## src/rtl/clk_gen_multi_if.sv

```systemverilog
// -----------------------------------------------------------------------------
// clk_gen_multi_if
// Control and status bundle for the multi-channel clock/timing generator.
//   en        : global enable
//   ch_en     : per-channel enable
//   div_i     : per-channel period in clk cycles, DIV_W bits per channel
//   phase_i   : per-channel start counter value
//   duty_i    : per-channel high time (used only when CLK_GEN_DUTY_EN is defined)
//   clk_o     : generated clocks (registered)
//   per_tick  : one-cycle pulse when a channel counter wraps to 0
//   running   : channel is RUN or STOPPING
//   cfg_err   : sticky, an illegal start phase was clamped
// master = controller side, slave = generator side.
// -----------------------------------------------------------------------------
interface clk_gen_multi_if #(
    parameter int unsigned NUM_CH = 4,
    parameter int unsigned DIV_W  = 8
);
    logic                      en;
    logic [NUM_CH-1:0]         ch_en;
    logic [NUM_CH*DIV_W-1:0]   div_i;
    logic [NUM_CH*DIV_W-1:0]   phase_i;
    logic [NUM_CH*DIV_W-1:0]   duty_i;
    logic [NUM_CH-1:0]         clk_o;
    logic [NUM_CH-1:0]         per_tick;
    logic [NUM_CH-1:0]         running;
    logic [NUM_CH-1:0]         cfg_err;

    modport master (
        output en, ch_en, div_i, phase_i, duty_i,
        input  clk_o, per_tick, running, cfg_err
    );

    modport slave (
        input  en, ch_en, div_i, phase_i, duty_i,
        output clk_o, per_tick, running, cfg_err
    );
endinterface

```

## src/rtl/clk_gen_multi.sv

```systemverilog
// -----------------------------------------------------------------------------
// clk_gen_multi
// Multi-channel divided clock / timing strobe generator. Each channel has an
// independent counter with a programmable period, start phase and (optionally)
// duty. Start and stop are glitch-free; a new period takes effect only when the
// counter wraps.
// Ports:
//   clk : system clock, all logic on the rising edge
//   rst : synchronous active-high reset
//   s   : clk_gen_multi_if.slave (enables, per-channel config, clocks, status)
// Configuration macro:
//   CLK_GEN_DUTY_EN : high time taken from duty_i (clamped to 1..div-1);
//                     when undefined, high time is div/2 and duty_i is ignored.
// -----------------------------------------------------------------------------
module clk_gen_multi #(
    parameter int unsigned NUM_CH = 4,
    parameter int unsigned DIV_W  = 8
) (
    input  logic                 clk,
    input  logic                 rst,
    clk_gen_multi_if.slave       s
);

    typedef enum logic [1:0] {
        ST_IDLE = 2'd0,
        ST_RUN  = 2'd1,
        ST_STOP = 2'd2
    } state_t;

    logic [NUM_CH-1:0] w_clk_o;
    logic [NUM_CH-1:0] w_per_tick;
    logic [NUM_CH-1:0] w_running;
    logic [NUM_CH-1:0] w_cfg_err;

`ifndef CLK_GEN_DUTY_EN
    // duty_i has no function in this build
    logic w_unused_duty;
    assign w_unused_duty = ^s.duty_i;
`endif

    for (genvar g = 0; g < NUM_CH; g++) begin : g_ch
        state_t           r_state, w_state_nxt;
        logic [DIV_W-1:0] r_cnt, w_cnt_nxt;
        logic [DIV_W-1:0] r_div_sh, w_div_sh_nxt;
        logic [DIV_W-1:0] r_high_sh, w_high_sh_nxt;
        logic             r_clk, w_clk_nxt;
        logic             r_tick, w_tick_nxt;
        logic             r_run, w_run_nxt;
        logic             r_err, w_err_nxt;

        logic [DIV_W-1:0] w_div_raw, w_div_eff, w_high_eff;
        logic [DIV_W-1:0] w_phase_raw, w_phase_eff, w_cnt_inc;
        logic             w_go, w_wrap, w_phase_bad;

        // Sanitise the live configuration for this channel
        assign w_div_raw   = s.div_i[g*DIV_W +: DIV_W];
        assign w_phase_raw = s.phase_i[g*DIV_W +: DIV_W];
        assign w_div_eff   = (w_div_raw < DIV_W'(2)) ? DIV_W'(2) : w_div_raw;
        assign w_phase_bad = (w_phase_raw >= w_div_eff);
        assign w_phase_eff = w_phase_bad ? '0 : w_phase_raw;

`ifdef CLK_GEN_DUTY_EN
        logic [DIV_W-1:0] w_duty_raw;
        assign w_duty_raw = s.duty_i[g*DIV_W +: DIV_W];
        // Keep at least one high and one low cycle per period
        assign w_high_eff = (w_duty_raw == '0)        ? DIV_W'(1) :
                            (w_duty_raw >= w_div_eff) ? w_div_eff - DIV_W'(1) :
                                                        w_duty_raw;
`else
        assign w_high_eff = w_div_eff >> 1;
`endif

        assign w_go      = s.en & s.ch_en[g];
        assign w_wrap    = (r_cnt == r_div_sh - DIV_W'(1));
        assign w_cnt_inc = w_wrap ? '0 : r_cnt + DIV_W'(1);

        // State and output registers
        always_ff @(posedge clk) begin
            if (rst) begin
                r_state   <= ST_IDLE;
                r_cnt     <= '0;
                r_div_sh  <= '0;
                r_high_sh <= '0;
                r_clk     <= 1'b0;
                r_tick    <= 1'b0;
                r_run     <= 1'b0;
                r_err     <= 1'b0;
            end else begin
                r_state   <= w_state_nxt;
                r_cnt     <= w_cnt_nxt;
                r_div_sh  <= w_div_sh_nxt;
                r_high_sh <= w_high_sh_nxt;
                r_clk     <= w_clk_nxt;
                r_tick    <= w_tick_nxt;
                r_run     <= w_run_nxt;
                r_err     <= w_err_nxt;
            end
        end

        // Next state and next register values
        always_comb begin
            w_state_nxt   = r_state;
            w_cnt_nxt     = r_cnt;
            w_div_sh_nxt  = r_div_sh;
            w_high_sh_nxt = r_high_sh;
            w_clk_nxt     = r_clk;
            w_tick_nxt    = 1'b0;
            w_run_nxt     = r_run;
            w_err_nxt     = r_err;

            unique case (r_state)
                ST_IDLE: begin
                    w_cnt_nxt = '0;
                    w_clk_nxt = 1'b0;
                    w_run_nxt = 1'b0;
                    if (w_go) begin
                        w_cnt_nxt     = w_phase_eff;
                        w_div_sh_nxt  = w_div_eff;
                        w_high_sh_nxt = w_high_eff;
                        w_clk_nxt     = (w_phase_eff < w_high_eff);
                        w_run_nxt     = 1'b1;
                        w_err_nxt     = r_err | w_phase_bad;
                        w_state_nxt   = ST_RUN;
                    end
                end

                ST_RUN: begin
                    w_cnt_nxt  = w_cnt_inc;
                    w_clk_nxt  = (w_cnt_inc < r_high_sh);
                    w_tick_nxt = w_wrap;
                    // Period boundary is the only place new config is adopted
                    if (w_wrap) begin
                        w_div_sh_nxt  = w_div_eff;
                        w_high_sh_nxt = w_high_eff;
                    end
                    if (!w_go) begin
                        w_state_nxt = ST_STOP;
                    end
                end

                ST_STOP: begin
                    // Finish the current period, then park low
                    w_cnt_nxt = w_cnt_inc;
                    w_clk_nxt = (w_cnt_inc < r_high_sh);
                    if (w_wrap) begin
                        w_cnt_nxt   = '0;
                        w_clk_nxt   = 1'b0;
                        w_run_nxt   = 1'b0;
                        w_state_nxt = ST_IDLE;
                    end else if (w_go) begin
                        w_state_nxt = ST_RUN;
                    end
                end

                default: begin
                    w_state_nxt = ST_IDLE;
                end
            endcase
        end

        assign w_clk_o[g]    = r_clk;
        assign w_per_tick[g] = r_tick;
        assign w_running[g]  = r_run;
        assign w_cfg_err[g]  = r_err;
    end

    assign s.clk_o    = w_clk_o;
    assign s.per_tick = w_per_tick;
    assign s.running  = w_running;
    assign s.cfg_err  = w_cfg_err;

endmodule

```

## src/flat_wrapper.sv

```systemverilog
// flat-port wrapper written by rule: the top's interface ports become plain ports
module clk_gen_multi_flat 
#(
    parameter int unsigned NUM_CH = 4,
    parameter int unsigned DIV_W  = 8
)
  (clk, rst, s_en, s_ch_en, s_div_i, s_phase_i, s_duty_i, s_clk_o, s_per_tick, s_running, s_cfg_err);
  clk_gen_multi_if #(.NUM_CH(NUM_CH), .DIV_W(DIV_W)) s_i ();
  input  logic clk;
  input  logic rst;
  input wire logic [$bits(s_i.en)-1:0] s_en;
  input wire logic [$bits(s_i.ch_en)-1:0] s_ch_en;
  input wire logic [$bits(s_i.div_i)-1:0] s_div_i;
  input wire logic [$bits(s_i.phase_i)-1:0] s_phase_i;
  input wire logic [$bits(s_i.duty_i)-1:0] s_duty_i;
  output wire logic [$bits(s_i.clk_o)-1:0] s_clk_o;
  output wire logic [$bits(s_i.per_tick)-1:0] s_per_tick;
  output wire logic [$bits(s_i.running)-1:0] s_running;
  output wire logic [$bits(s_i.cfg_err)-1:0] s_cfg_err;
  assign s_i.en = s_en;
  assign s_i.ch_en = s_ch_en;
  assign s_i.div_i = s_div_i;
  assign s_i.phase_i = s_phase_i;
  assign s_i.duty_i = s_duty_i;
  assign s_clk_o = s_i.clk_o;
  assign s_per_tick = s_i.per_tick;
  assign s_running = s_i.running;
  assign s_cfg_err = s_i.cfg_err;
  clk_gen_multi #(.NUM_CH(NUM_CH), .DIV_W(DIV_W)) u_core (.clk(clk), .rst(rst), .s(s_i));
endmodule
```

## config.mk

```make
export PLATFORM = asap7
export DESIGN_NAME = clk_gen_multi_flat
export DESIGN_NICKNAME = d
export VERILOG_FILES = /design/src/rtl/clk_gen_multi_if.sv /design/src/rtl/clk_gen_multi.sv /design/src/flat_wrapper.sv
export SDC_FILE = /design/constraint.sdc
export NUM_CORES = 1
export LEC_CHECK = 0
export ABC_AREA = 1
export BUFFER_PORTS_ARGS = -buffer_cell BUFx2_ASAP7_75t_R
export CORE_MARGIN = 1
export CORE_UTILIZATION = 35
export CORNER = TC
export DETAILED_ROUTE_END_ITERATION = 12
export PLACE_DENSITY = 0.55
export SETUP_SLACK_MARGIN = 2.0
export SYNTH_ARGS = -nofsm -noshare
export SYNTH_HDL_FRONTEND = slang
export SYNTH_SLANG_ARGS = --single-unit
```

## constraint.sdc

```tcl
# times in ps, capacitances in fF
create_clock -name clk -period 385 [get_ports clk]
set_input_delay 19.25 -clock clk [delete_from_list [all_inputs] [get_ports clk]]
set_output_delay 19.25 -clock clk [all_outputs]
set_load 2 [all_outputs]
```

After elaboration in Yosys (flattened, before gate mapping). Cells that the tools add are included.

Reduce and logical (&&, ||, !) cells: 32. Bitwise logic cells: 12. Mux-type cells: 88. Add/subtract/negate cells: 8. Order comparisons: 16. Eq/ne operators: 28.

Operators by type and width (count): 8-bit 2-to-1 mux (36); 8-bit one-hot mux with 2 select lines (8); 8-bit one-hot mux with 3 select lines (4); 8-bit by 1-bit adder with 8-bit output (second input constant) (4); 8-bit == test (4); 8-bit >= comparator (4); 8-bit by 2-bit < comparator with 1-bit output (second input constant) (4); 8-bit by 7-bit < comparator with 1-bit output (4); 8-bit < comparator (4); 8-bit by 1-bit subtractor with 8-bit output (second input constant) (4); 2-bit 2-to-1 mux (12); 2-bit by 1-bit != test with 1-bit output (second input constant) (12); 2-bit one-hot mux with 3 select lines (4); 1-bit 2-to-1 mux (16); 2-bit AND reduction (8); 2-bit nonzero test (8); 1-bit one-hot mux with 3 select lines (4); 3-bit AND reduction (4); 3-bit nonzero test (4); 2-bit by 1-bit == test with 1-bit output (second input constant) (4); 2-bit == test (second input constant) (4); 2-bit logical NOT (4); 2-bit != test (second input constant) (4); 1-bit one-hot mux with 2 select lines (4); other kinds (4) (16).

Bits of input ports: 103. Register bits after elaboration: 120. Logic and storage cells: 216. Output and inout bits: 16.

Logic depth before layout (Yosys ltp). Gate-level depths: netlist of run 1.

Depth in word-level cells: 7. Depth in mapped cells: 17. Gate-level depth less buffers: 17.

Least setup slack after synthesis of run 1. OpenSTA, ideal clock, no wires.

Path kind: reg-to-reg. Start point: reg u_core.g_ch[1].r_div_sh[1]. End point: reg u_core.g_ch[1].r_clk. Path slack: -10.9 ps. Data required time: 364.4 ps. Buffers on the path: 0. Setup time: 20.6 ps. Stages on the path, launching flop included: 15. Period minus slack after synthesis: 395.9 ps. Arrival time: 375.3 ps. Cell sequence: DFFHQNx1 NAND3x2 NOR2x2 NAND2x2 NOR2x2 AND3x1 OAI21x1 NOR2x2 NOR2x2 AOI21x1 NAND2x1 NOR2x1 AOI21x1 AOI21x1 AOI21x1.

Cells in the longest elaborated chain, start to end: 6.

RTL lines: start, declared (line clk_gen_multi.sv:44) `logic [DIV_W-1:0] r_div_sh, w_div_sh_nxt;`; start signal, assigned (line clk_gen_multi.sv:91) `r_div_sh <= w_div_sh_nxt;`; 8-bit by 1-bit subtractor with 8-bit output * (line clk_gen_multi.sv:74) `assign w_wrap = (r_cnt == r_div_sh - DIV_W'(1));`; 8-bit == test * (line clk_gen_multi.sv:74); 8-bit 2-to-1 mux (line clk_gen_multi.sv:75) `assign w_cnt_inc = w_wrap ? '0 : r_cnt + DIV_W'(1);`; 8-bit < comparator (line clk_gen_multi.sv:129, clk_gen_multi.sv:144); 1-bit 2-to-1 mux (line clk_gen_multi.sv:145) `if (w_wrap) begin`; 1-bit one-hot mux with 3 select lines * (line clk_gen_multi.sv:111) `unique case (r_state)`; end signal, assigned (line clk_gen_multi.sv:93) `r_clk <= w_clk_nxt;`; end, declared (line clk_gen_multi.sv:46) `logic r_clk, w_clk_nxt;`.

Every way passes the cells marked *; elsewhere a longest branch is shown, timed or not. A chain may end at the register's enable or synchronous reset.

Final worst setup path of run 1. Ends and elaborated chain as after synthesis.

==> results of run 1 <==
[final cells by class]
class                   instances  area, sq um
well taps                     142         4.14
flip-flops and latches         88         25.7
clock buffers                  16         2.06
repair buffers                215         17.3
repair inverters                1       0.0729
multi-input cells             861         93.2
inverters                     194         8.66
fillers                      1954          218
[metal layers]
layer	vias to the layer above	GRT usage, %	share of wire (%)
M4	58	1.54	5.3
M3	313	14.6	47
M1	4186	-	-
M2	5460	18.8	46
M6	0	0	0
M5	0	1.72	2.1
M7	-	0	0
[report_power, final]
part / total, mW / switching (mW) / internal [mW]
Sequential: 0.302 / 0.0148 / 0.288
Combinational: 0.361 / 0.201 / 0.160
Clock: 0.194 / 0.0961 / 0.0979
[sequential cells by signal, indices dropped and copies added, names as in the netlist]
signal and count:
u_core.g_ch.r_high_sh 4, u_core.g_ch.r_div_sh 28, u_core.g_ch.r_clk 4, u_core.g_ch.r_run 4, u_core.g_ch.r_tick 4, u_core.g_ch.r_cnt 32, u_core.g_ch.r_state 8, u_core.g_ch.r_err 4
[logic make-up after synthesis]
kind of cell    after synthesis
xor+xnor                     68
flops                        88
compound gates              350
fa+ha+maj                     1
simple gates                440
buf+inv                     248
[final timing paths]
kind	start	to	slack (ps)	cells after the start
worst max-delay path	u_core.g_ch[1].r_div_sh[1]	u_core.g_ch[1].r_clk	6	15
worst min-delay path	s_div_i[15]	u_core.g_ch[1].r_high_sh[6]	6	4
worst max register to register	u_core.g_ch[1].r_div_sh[1]	u_core.g_ch[1].r_clk	6	15
worst min register to register	u_core.g_ch[2].r_clk	u_core.g_ch[2].r_clk	66	2
[synth_stat cells (all sizes together) (8+ instances only)]
master / number / area [sq um]
AND2: 34 / 2.97
AND3: 31 / 2.71
AO21: 51 / 4.46
AOI21: 76 / 8.86
BUF: 54 / 4.11
DFFHQN: 88 / 25.7
INV: 194 / 8.60
NAND2: 161 / 14.3
NAND3: 19 / 3.44
NOR2: 158 / 14.4
NOR3: 8 / 1.41
OA21: 81 / 8.27
OA211: 23 / 2.68
OAI21: 77 / 8.98
OAI22: 11 / 1.60
OR3: 23 / 2.01
XNOR2: 10 / 1.60
XOR2: 58 / 9.36
[repair_timing]
action | in CTS | in global routing
endpoints found under the hold margin | 47 | 2
setup endpoints to repair | 3 | 26
resized for setup | 2 | 19
hold buffers | 46 | 2
gates cloned | 0 | 3
setup buffers | 1 | 15
pin swaps | 1 | 29
[placed cells by master, fill, tap and decap left out, types with 5 or more instances in the layout]
cell / count
NOR2x1: 146
OA211x2: 23
BUFx6f: 8
AOI21x1: 76
OA21x2: 82
NAND3x1: 15
AND3x1: 28
INVx2: 5
XOR2x2: 54
AOI211x1: 7
OAI22x1: 11
AND2x2: 34
OR3x1: 23
NOR3x1: 7
AO32x1: 5
OAI21x1: 77
AO22x1: 5
OA22x2: 7
DFFHQNx1: 86
BUFx2: 136
BUFx4: 9
NAND2x1: 154
AOI22x1: 6
INVx1: 186
NAND2x2: 7
NOR2x2: 13
OR2x2: 5
AO21x1: 50
BUFx3: 73
XNOR2x2: 10
[critical path: cells and delay by family (launching register included)]
family          cells  cell delay [ps]
compound gates      6               88
xor+xnor            1               31
flops               1               71
buf+inv             2               53
simple gates        6              121
==> impl_metrics.ini, run 1 <==
[status]
outcome = complete, no violations

[final_layout]
antennaDiodeCount = 0
layout.nets = 1473
finalNonFillerCells = 1517
fin_util_pct = 40.9
areaGrowthSynthToFinish_pct = 15.7
drive_gt1_share_pct = 35.4
fin_area_sq_um = 151

[clock_network]
insertion_delay_ps = 68
cts_tree = built
h-tree-depth = 3
clk_pin_slew_ps = 27
cts.path.max_buffers = 2
clock_sinks = 88
cts_buffers = 9
root_buffer = BUFx4

[synthesis]
synth_top_flop_cell = DFFHQNx1
synth_xor_area_share_pct = 8.39
synthArstFlopShare_pct = 0
ys_ff_latch = 88
avgSynthCellArea_sq_um = 0.109
synth_compound_area_share_pct = 30.1
syn-cell-area_sq_um = 131
syn_inst = 1195
synth_comb_area_leader = simple AND/OR/NAND/NOR gates
yosys.area_share.simple_pct = 32.0
yosys.cell_types.count = 36
synth_nets = 1298
yosysSeqAreaShare_pct = 19.6
yosys_warnings = 1
synthAdderAreaFrac_pct = 0.100

[die]
die-area_sq_um = 455
fp.dieW_microns = 21.3
rows = 71
initial_core_util_pct = 35.4
ios = 119
core_sq_um = 370
die_y_microns = 21.3

[job]
max_cap_viol_count = 0

[drt]
vias_per_cell = 6.60
first_pass_iters = 4
drt_iter0_drc = 77
routed-wl-m4_microns = 149
num_vias = 10000
route.detailed.drc = 0
wl_per_cell_microns = 1.87
wirelength_m2_microns = 1310
route.m3.wl_microns = 1320
wl_microns = 2840
ant_nets = 0

[critical_path]
max_stage_delay_ps = 71
cp.arrival_ps = 433
critPathLaunchType = register
cp_slowest_cell = DFFHQNx2
path_cells = NAND3x2, BUFx3, AO21x1, AOI21x1, NAND2x1, NOR2x1, NAND2x2, BUFx3, OAI21x1, XOR2x2, NAND2x1, NOR2x1, AOI21x1, AOI21x1, AOI21x1
crit_fanout = 5
cp.required_ps = 440
crit_path_end_kind = register
critPathKind = register to register
cpMostUsedCell = AOI21x1

[pwr]
leakagePower_nw = 134
power.density_mw_per_mm2 = 5670
p_total_mw = 0.857
vdd_drop_max_v = 0.00225

[grt]
grt_pass1_wl_microns = 4500
gr-total-overflow = 0
grt_max_degree = 43
track_usage_pct = 7.54
grt_pass1_vias = 9372

[sta]
worstMarginPinSlew_ps = 119
slew_violations = 0
clock_skew_ps = 4.47
finalHoldViolCount = 0
fin_hold_ws_ps = 5.58
relSlewSlack_pct = 62.9
fmax_mhz = 2640
rsz0062_at_grt = true
timing.final.crit_share_pct = 98.4
fin_crit_ps = 379
layout_setup_ws_ps = 6.32
setup-violations-final = 0
finalSetupTns_ps = 0

[min_path]
hold_path_class = primary input to register

[placement]
io_buffers = 86
dpl_worst_slack_ps = -0.0197
hpwl_microns = 2260
dp.cells = 1434
place_area_sq_um = 143
gp_congestion = 0.561
Power figures use the tool's default switching activity.
==> inputs of run 2 (changes only) <==
BUFFER_PORTS_ARGS = default   (was -buffer_cell BUFx2_ASAP7_75t_R)
DONT_BUFFER_PORTS = 1   (was default)
PLACE_DENSITY = 0.52   (was 0.55)
==> impl_metrics.ini, run 2 (synthesized netlist as in run 1, its figures left out) <==
[critical_path]
cp.required_ps = 442
cp.arrival_ps = 436
crit_fanout = 6
critPathKind = register to register
reg2reg_depth = 16
crit_path_end_kind = register
critPathLaunchType = register

[sta]
fin_crit_ps = 379
setup-violations-final = 0
layout_setup_ws_ps = 5.99
timing.final.crit_share_pct = 98.4
fmax_mhz = 2640
clock_skew_ps = 4.78
worstMarginPinSlew_ps = 250
slew_violations = 0
rsz0062_at_grt = true
finalHoldViolCount = 0
fin_hold_ws_ps = 4.30
relSlewSlack_pct = 21.9

[final_layout]
final_common_cell = INVx1
final_cell_mix = 186 x INVx1, 152 x NAND2x1, 151 x BUFx2
finalNonFillerCells = 1529
regMostFlops = u_core.g_ch.r_cnt
layout.nets = 1485
drive_gt1_share_pct = 36.1
largestRegisters = u_core.g_ch.r_cnt: 32 flops, u_core.g_ch.r_div_sh: 28 flops, u_core.g_ch.r_state: 8 flops
largest_reg_flops = 32
antennaDiodeCount = 0
areaGrowthSynthToFinish_pct = 16.3
fin_area_sq_um = 152

[drt]
num_vias = 10300
wl_per_cell_microns = 1.97
drt_iter0_drc = 108
ant_nets = 0
wl_microns = 3020
vias_per_cell = 6.74
route.m3.wl_microns = 1460
wirelength_m2_microns = 1250
route.detailed.drc = 0
routed-wl-m4_microns = 258
first_pass_iters = 3

[grt]
track_usage_pct = 8.10
gr-total-overflow = 0
grt_max_degree = 64
grt_pass1_vias = 9725
grt_pass1_wl_microns = 4780

[die]
core_sq_um = 370
die_y_microns = 21.3
die-area_sq_um = 455
rows = 71
initial_core_util_pct = 35.4
ios = 119
fp.dieW_microns = 21.3

[clock_network]
root_buffer = BUFx4
insertion_delay_ps = 70
cts_tree = built
clock_sinks = 88
h-tree-depth = 3
cts_buffers = 9
cts.path.max_buffers = 2
clk_pin_slew_ps = 29

[status]
outcome = complete, no violations

[pwr]
p_total_mw = 0.853
power.density_mw_per_mm2 = 5610
power_frac_clock_pct = 22.6
pwr-share-comb_pct = 42.1
p_sw_mw = 0.309
vdd_drop_max_v = 0.00205
p_sw_share_pct = 36.3
p_int_mw = 0.543
p_seq_share_pct = 35.3
leakagePower_nw = 135

[min_path]
hold_path_depth = 7
hold_path_class = primary input to register

[placement]
gp_congestion = 0.531
dpl_worst_slack_ps = 1.75
dp.cells = 1350
hpwl_microns = 2250
place_area_sq_um = 137
io_buffers = 0

[job]
max_cap_viol_count = 0
## run 2: cell count changes in the layout (fill, tap and decap cells not counted), sizes merged
cell,change
BUF,+10
INV,+2
## run 2: what timing repair did
action	in CTS	in global routing
cloned	0	2
setup endpoints to repair	2	29
endpoints found under the hold margin	74	3
setup buffers	2	7
pin swaps	4	22
hold buffers	150	3
resized for setup	4	19
## run 2: cell type report
| type | count | area, sq um |
|---|---|---|
| Sequential cell | 88 | 25.7 |
| Timing Repair Buffer | 228 | 18.3 |
| Fill cell | 1979 | 218 |
| Inverter | 194 | 8.66 |
| Tap cell | 142 | 4.14 |
| Clock buffer | 13 | 1.79 |
| Clock inverter | 3 | 0.219 |
| Multi-Input combinational cell | 861 | 93.1 |
## run 2: critical path, stage by stage, from the launching register on
cell and delay [ps]:
DFFHQNx1 69, BUFx3 31, XNOR2x2 37, NOR2x1 11, NOR2x1 13, AOI21x1 15, NAND2x1 12, NOR2x1 16
NAND2x2 19, BUFx3 24, OAI21x1 20, XOR2x2 31, NAND2x1 12, OAI21x1 12, AOI21x1 15, AOI21x1 13
AOI21x1 13
## run 2: power groups by stage
stage | registers [mW] | clock network, mW | logic [mW]
global placement | 0.313 | 0 | 0.321
floorplan | 0.314 | 0 | 0.282
finish | 0.301 | 0.192 | 0.359
detailed placement | 0.313 | 0 | 0.322
global route | 0.302 | 0.204 | 0.378
CTS | 0.301 | 0.197 | 0.356
## run 2: final timing paths
kind                                             startpoint                     endpoint  slack, ps
worst min-delay path                          s_phase_i[18]         u_core.g_ch[2].r_clk          4
worst max register to register   u_core.g_ch[0].r_div_sh[1]         u_core.g_ch[0].r_clk          6
worst max-delay path             u_core.g_ch[0].r_div_sh[1]         u_core.g_ch[0].r_clk          6
worst min register to register  u_core.g_ch[0].r_high_sh[6]  u_core.g_ch[0].r_high_sh[6]         66
## run 2: through the flow
step,util (%),setup TNS [ps]
final,41.1,0
after global routing,41.1,-47.4
after CTS,40.6,0
after detailed placement,37.1,0
after global placement,37.1,0
after floorplan,-,-34.6
## run 2: metal layers
layer / global-route usage, % / share of wire, % / vias up
M5: 1.33 / 1.8 / 0
M6: 0 / 0 / 0
M3: 16.2 / 48 / 437
M7: 0 / 0 / -
M1: - / - / 4214
M2: 19.1 / 41 / 5595
M4: 2.76 / 8.5 / 63
==> inputs of run 3 (changes only) <==
SETUP_SLACK_MARGIN = 50.0   (was 2.0)
==> impl_metrics.ini, run 3 (synthesized netlist as in run 1, its figures left out) <==
[status]
outcome = complete, no violations

[drt]
routed-wl-m4_microns = 164
wl_per_cell_microns = 1.91
route.detailed.drc = 0
num_vias = 10000
vias_per_cell = 6.56
drt_iter0_drc = 128
wl_microns = 2930
wirelength_m2_microns = 1170
ant_nets = 0
first_pass_iters = 4
route.m3.wl_microns = 1490

[final_layout]
fin_util_pct = 41.5
antennaDiodeCount = 0
final_common_cell = INVx1
layout.nets = 1486
drive_gt1_share_pct = 37.2
areaGrowthSynthToFinish_pct = 17.5
finalNonFillerCells = 1530
largest_reg_flops = 32
largestRegisters = u_core.g_ch.r_cnt: 32 flops, u_core.g_ch.r_div_sh: 28 flops, u_core.g_ch.r_state: 8 flops
regMostFlops = u_core.g_ch.r_cnt
final_cell_mix = 183 x INVx1, 149 x BUFx2, 146 x NAND2x1

[placement]
io_buffers = 0
hpwl_microns = 2210
gp_congestion = 0.570
dp.cells = 1331

[die]
fp.dieW_microns = 21.3
initial_core_util_pct = 35.4
rows = 71
core_sq_um = 370
die_y_microns = 21.3
die-area_sq_um = 455
ios = 119

[critical_path]
cp_num_buf_inv = 2
cp.required_ps = 443
crit_path_end_kind = register
crit_fanout = 5
cp.arrival_ps = 433
critPathKind = register to register
cp_slowest_cell = DFFHQNx1
path_cells = BUFx3, XNOR2x2, NOR2x1, NOR2x1, AOI21x1, NAND2x1, NOR2x1, NAND2x2, BUFx6f, OAI21x1, XOR2x2, NAND2x1, NOR2x1, AOI21x1, AOI21x1, AOI21x1
max_stage_delay_ps = 69
critPathLaunchType = register
critical-path-top-delay-family = simple AND/OR/NAND/NOR gates

[sta]
setup-violations-final = 0
timing.final.crit_share_pct = 97.5
fmax_mhz = 2660
fin_crit_ps = 375
rsz0062_at_grt = true
slew_violations = 0
worstMarginPinSlew_ps = 125
finalSetupTns_ps = 0
clock_skew_ps = 5.30
relSlewSlack_pct = 60.9
finalHoldViolCount = 0

[clock_network]
root_buffer = BUFx4
cts_buffers = 9
h-tree-depth = 3
cts.path.max_buffers = 2
insertion_delay_ps = 69
clk_pin_slew_ps = 27
clock_sinks = 88
cts_tree = built

[grt]
gr-total-overflow = 0
grt_pass1_vias = 9774
grt_pass1_wl_microns = 4700
track_usage_pct = 7.95
grt_max_degree = 52

[min_path]
hold_path_class = primary input to register

[job]
max_cap_viol_count = 0

[pwr]
power.density_mw_per_mm2 = 5440
leakagePower_nw = 138
vdd_drop_max_v = 0.00230
p_total_mw = 0.836
run 3: through the flow:
stage	hold slack, ps	instance area (sq um)	setup slack [ps]
after global placement	22.3	136	4.21
final	5.66	154	9.60
after detailed placement	21.9	136	2.12
after global routing	0.0508	154	-6.41
after floorplan	30.1	132	-7.26
after CTS	0.0139	151	8.51
run 3: layout make-up:
cell class                      count  area [sq um]
Clock buffer                       12          1.44
Clock inverter                      4         0.292
Fill cell                        1957           216
Inverter                          194          8.79
Multi-Input combinational cell    862          94.4
Sequential cell                    88          25.7
Tap cell                          142          4.14
Timing Repair Buffer              227          18.7
Timing Repair inverter              1        0.0729
run 3: metal layers:
| metal | track usage [%] | part of all wire [%] | up-vias |
|---|---|---|---|
| M1 | - | - | 4214 |
| M2 | 17.2 | 40 | 5408 |
| M3 | 17.2 | 51 | 340 |
| M4 | 1.85 | 5.6 | 74 |
| M5 | 2.20 | 3.3 | 0 |
| M6 | 0 | 0 | 0 |
| M7 | 0 | 0 | - |
run 3: power breakdown:
part / total, mW / internal, mW / switching, mW
Combinational: 0.358 / 0.165 / 0.193
Clock: 0.174 / 0.0729 / 0.101
Sequential: 0.303 / 0.287 / 0.0157
run 3: final timing paths:
| path | slack (ps) | from | cells after the start | endpoint |
|---|---|---|---|---|
| worst max-delay path | 10 | u_core.g_ch[0].r_div_sh[1] | 16 | u_core.g_ch[0].r_clk |
| worst min-delay path | 6 | s_div_i[28] | 7 | u_core.g_ch[3].r_clk |
| worst max register to register | 10 | u_core.g_ch[0].r_div_sh[1] | 16 | u_core.g_ch[0].r_clk |
| worst min register to register | 67 | u_core.g_ch[2].r_clk | 2 | u_core.g_ch[2].r_clk |
run 3: what timing repair did:
action,in CTS,in global routing
hold buffers,145,4
hold endpoints to repair,76,4
setup buffers,15,14
cloned,4,1
pin swaps,38,41
endpoints found under the setup margin,52,67
resized for setup,20,16
run 3: worst reg2reg max path: stages (launching register included):
cell	delay, ps
DFFHQNx1	69
BUFx3	32
XNOR2x2	38
NOR2x1	12
NOR2x1	13
AOI21x1	16
NAND2x1	12
NOR2x1	17
NAND2x2	17
BUFx6f	23
OAI21x1	16
XOR2x2	32
NAND2x1	16
NOR2x1	15
AOI21x1	14
AOI21x1	12
AOI21x1	12
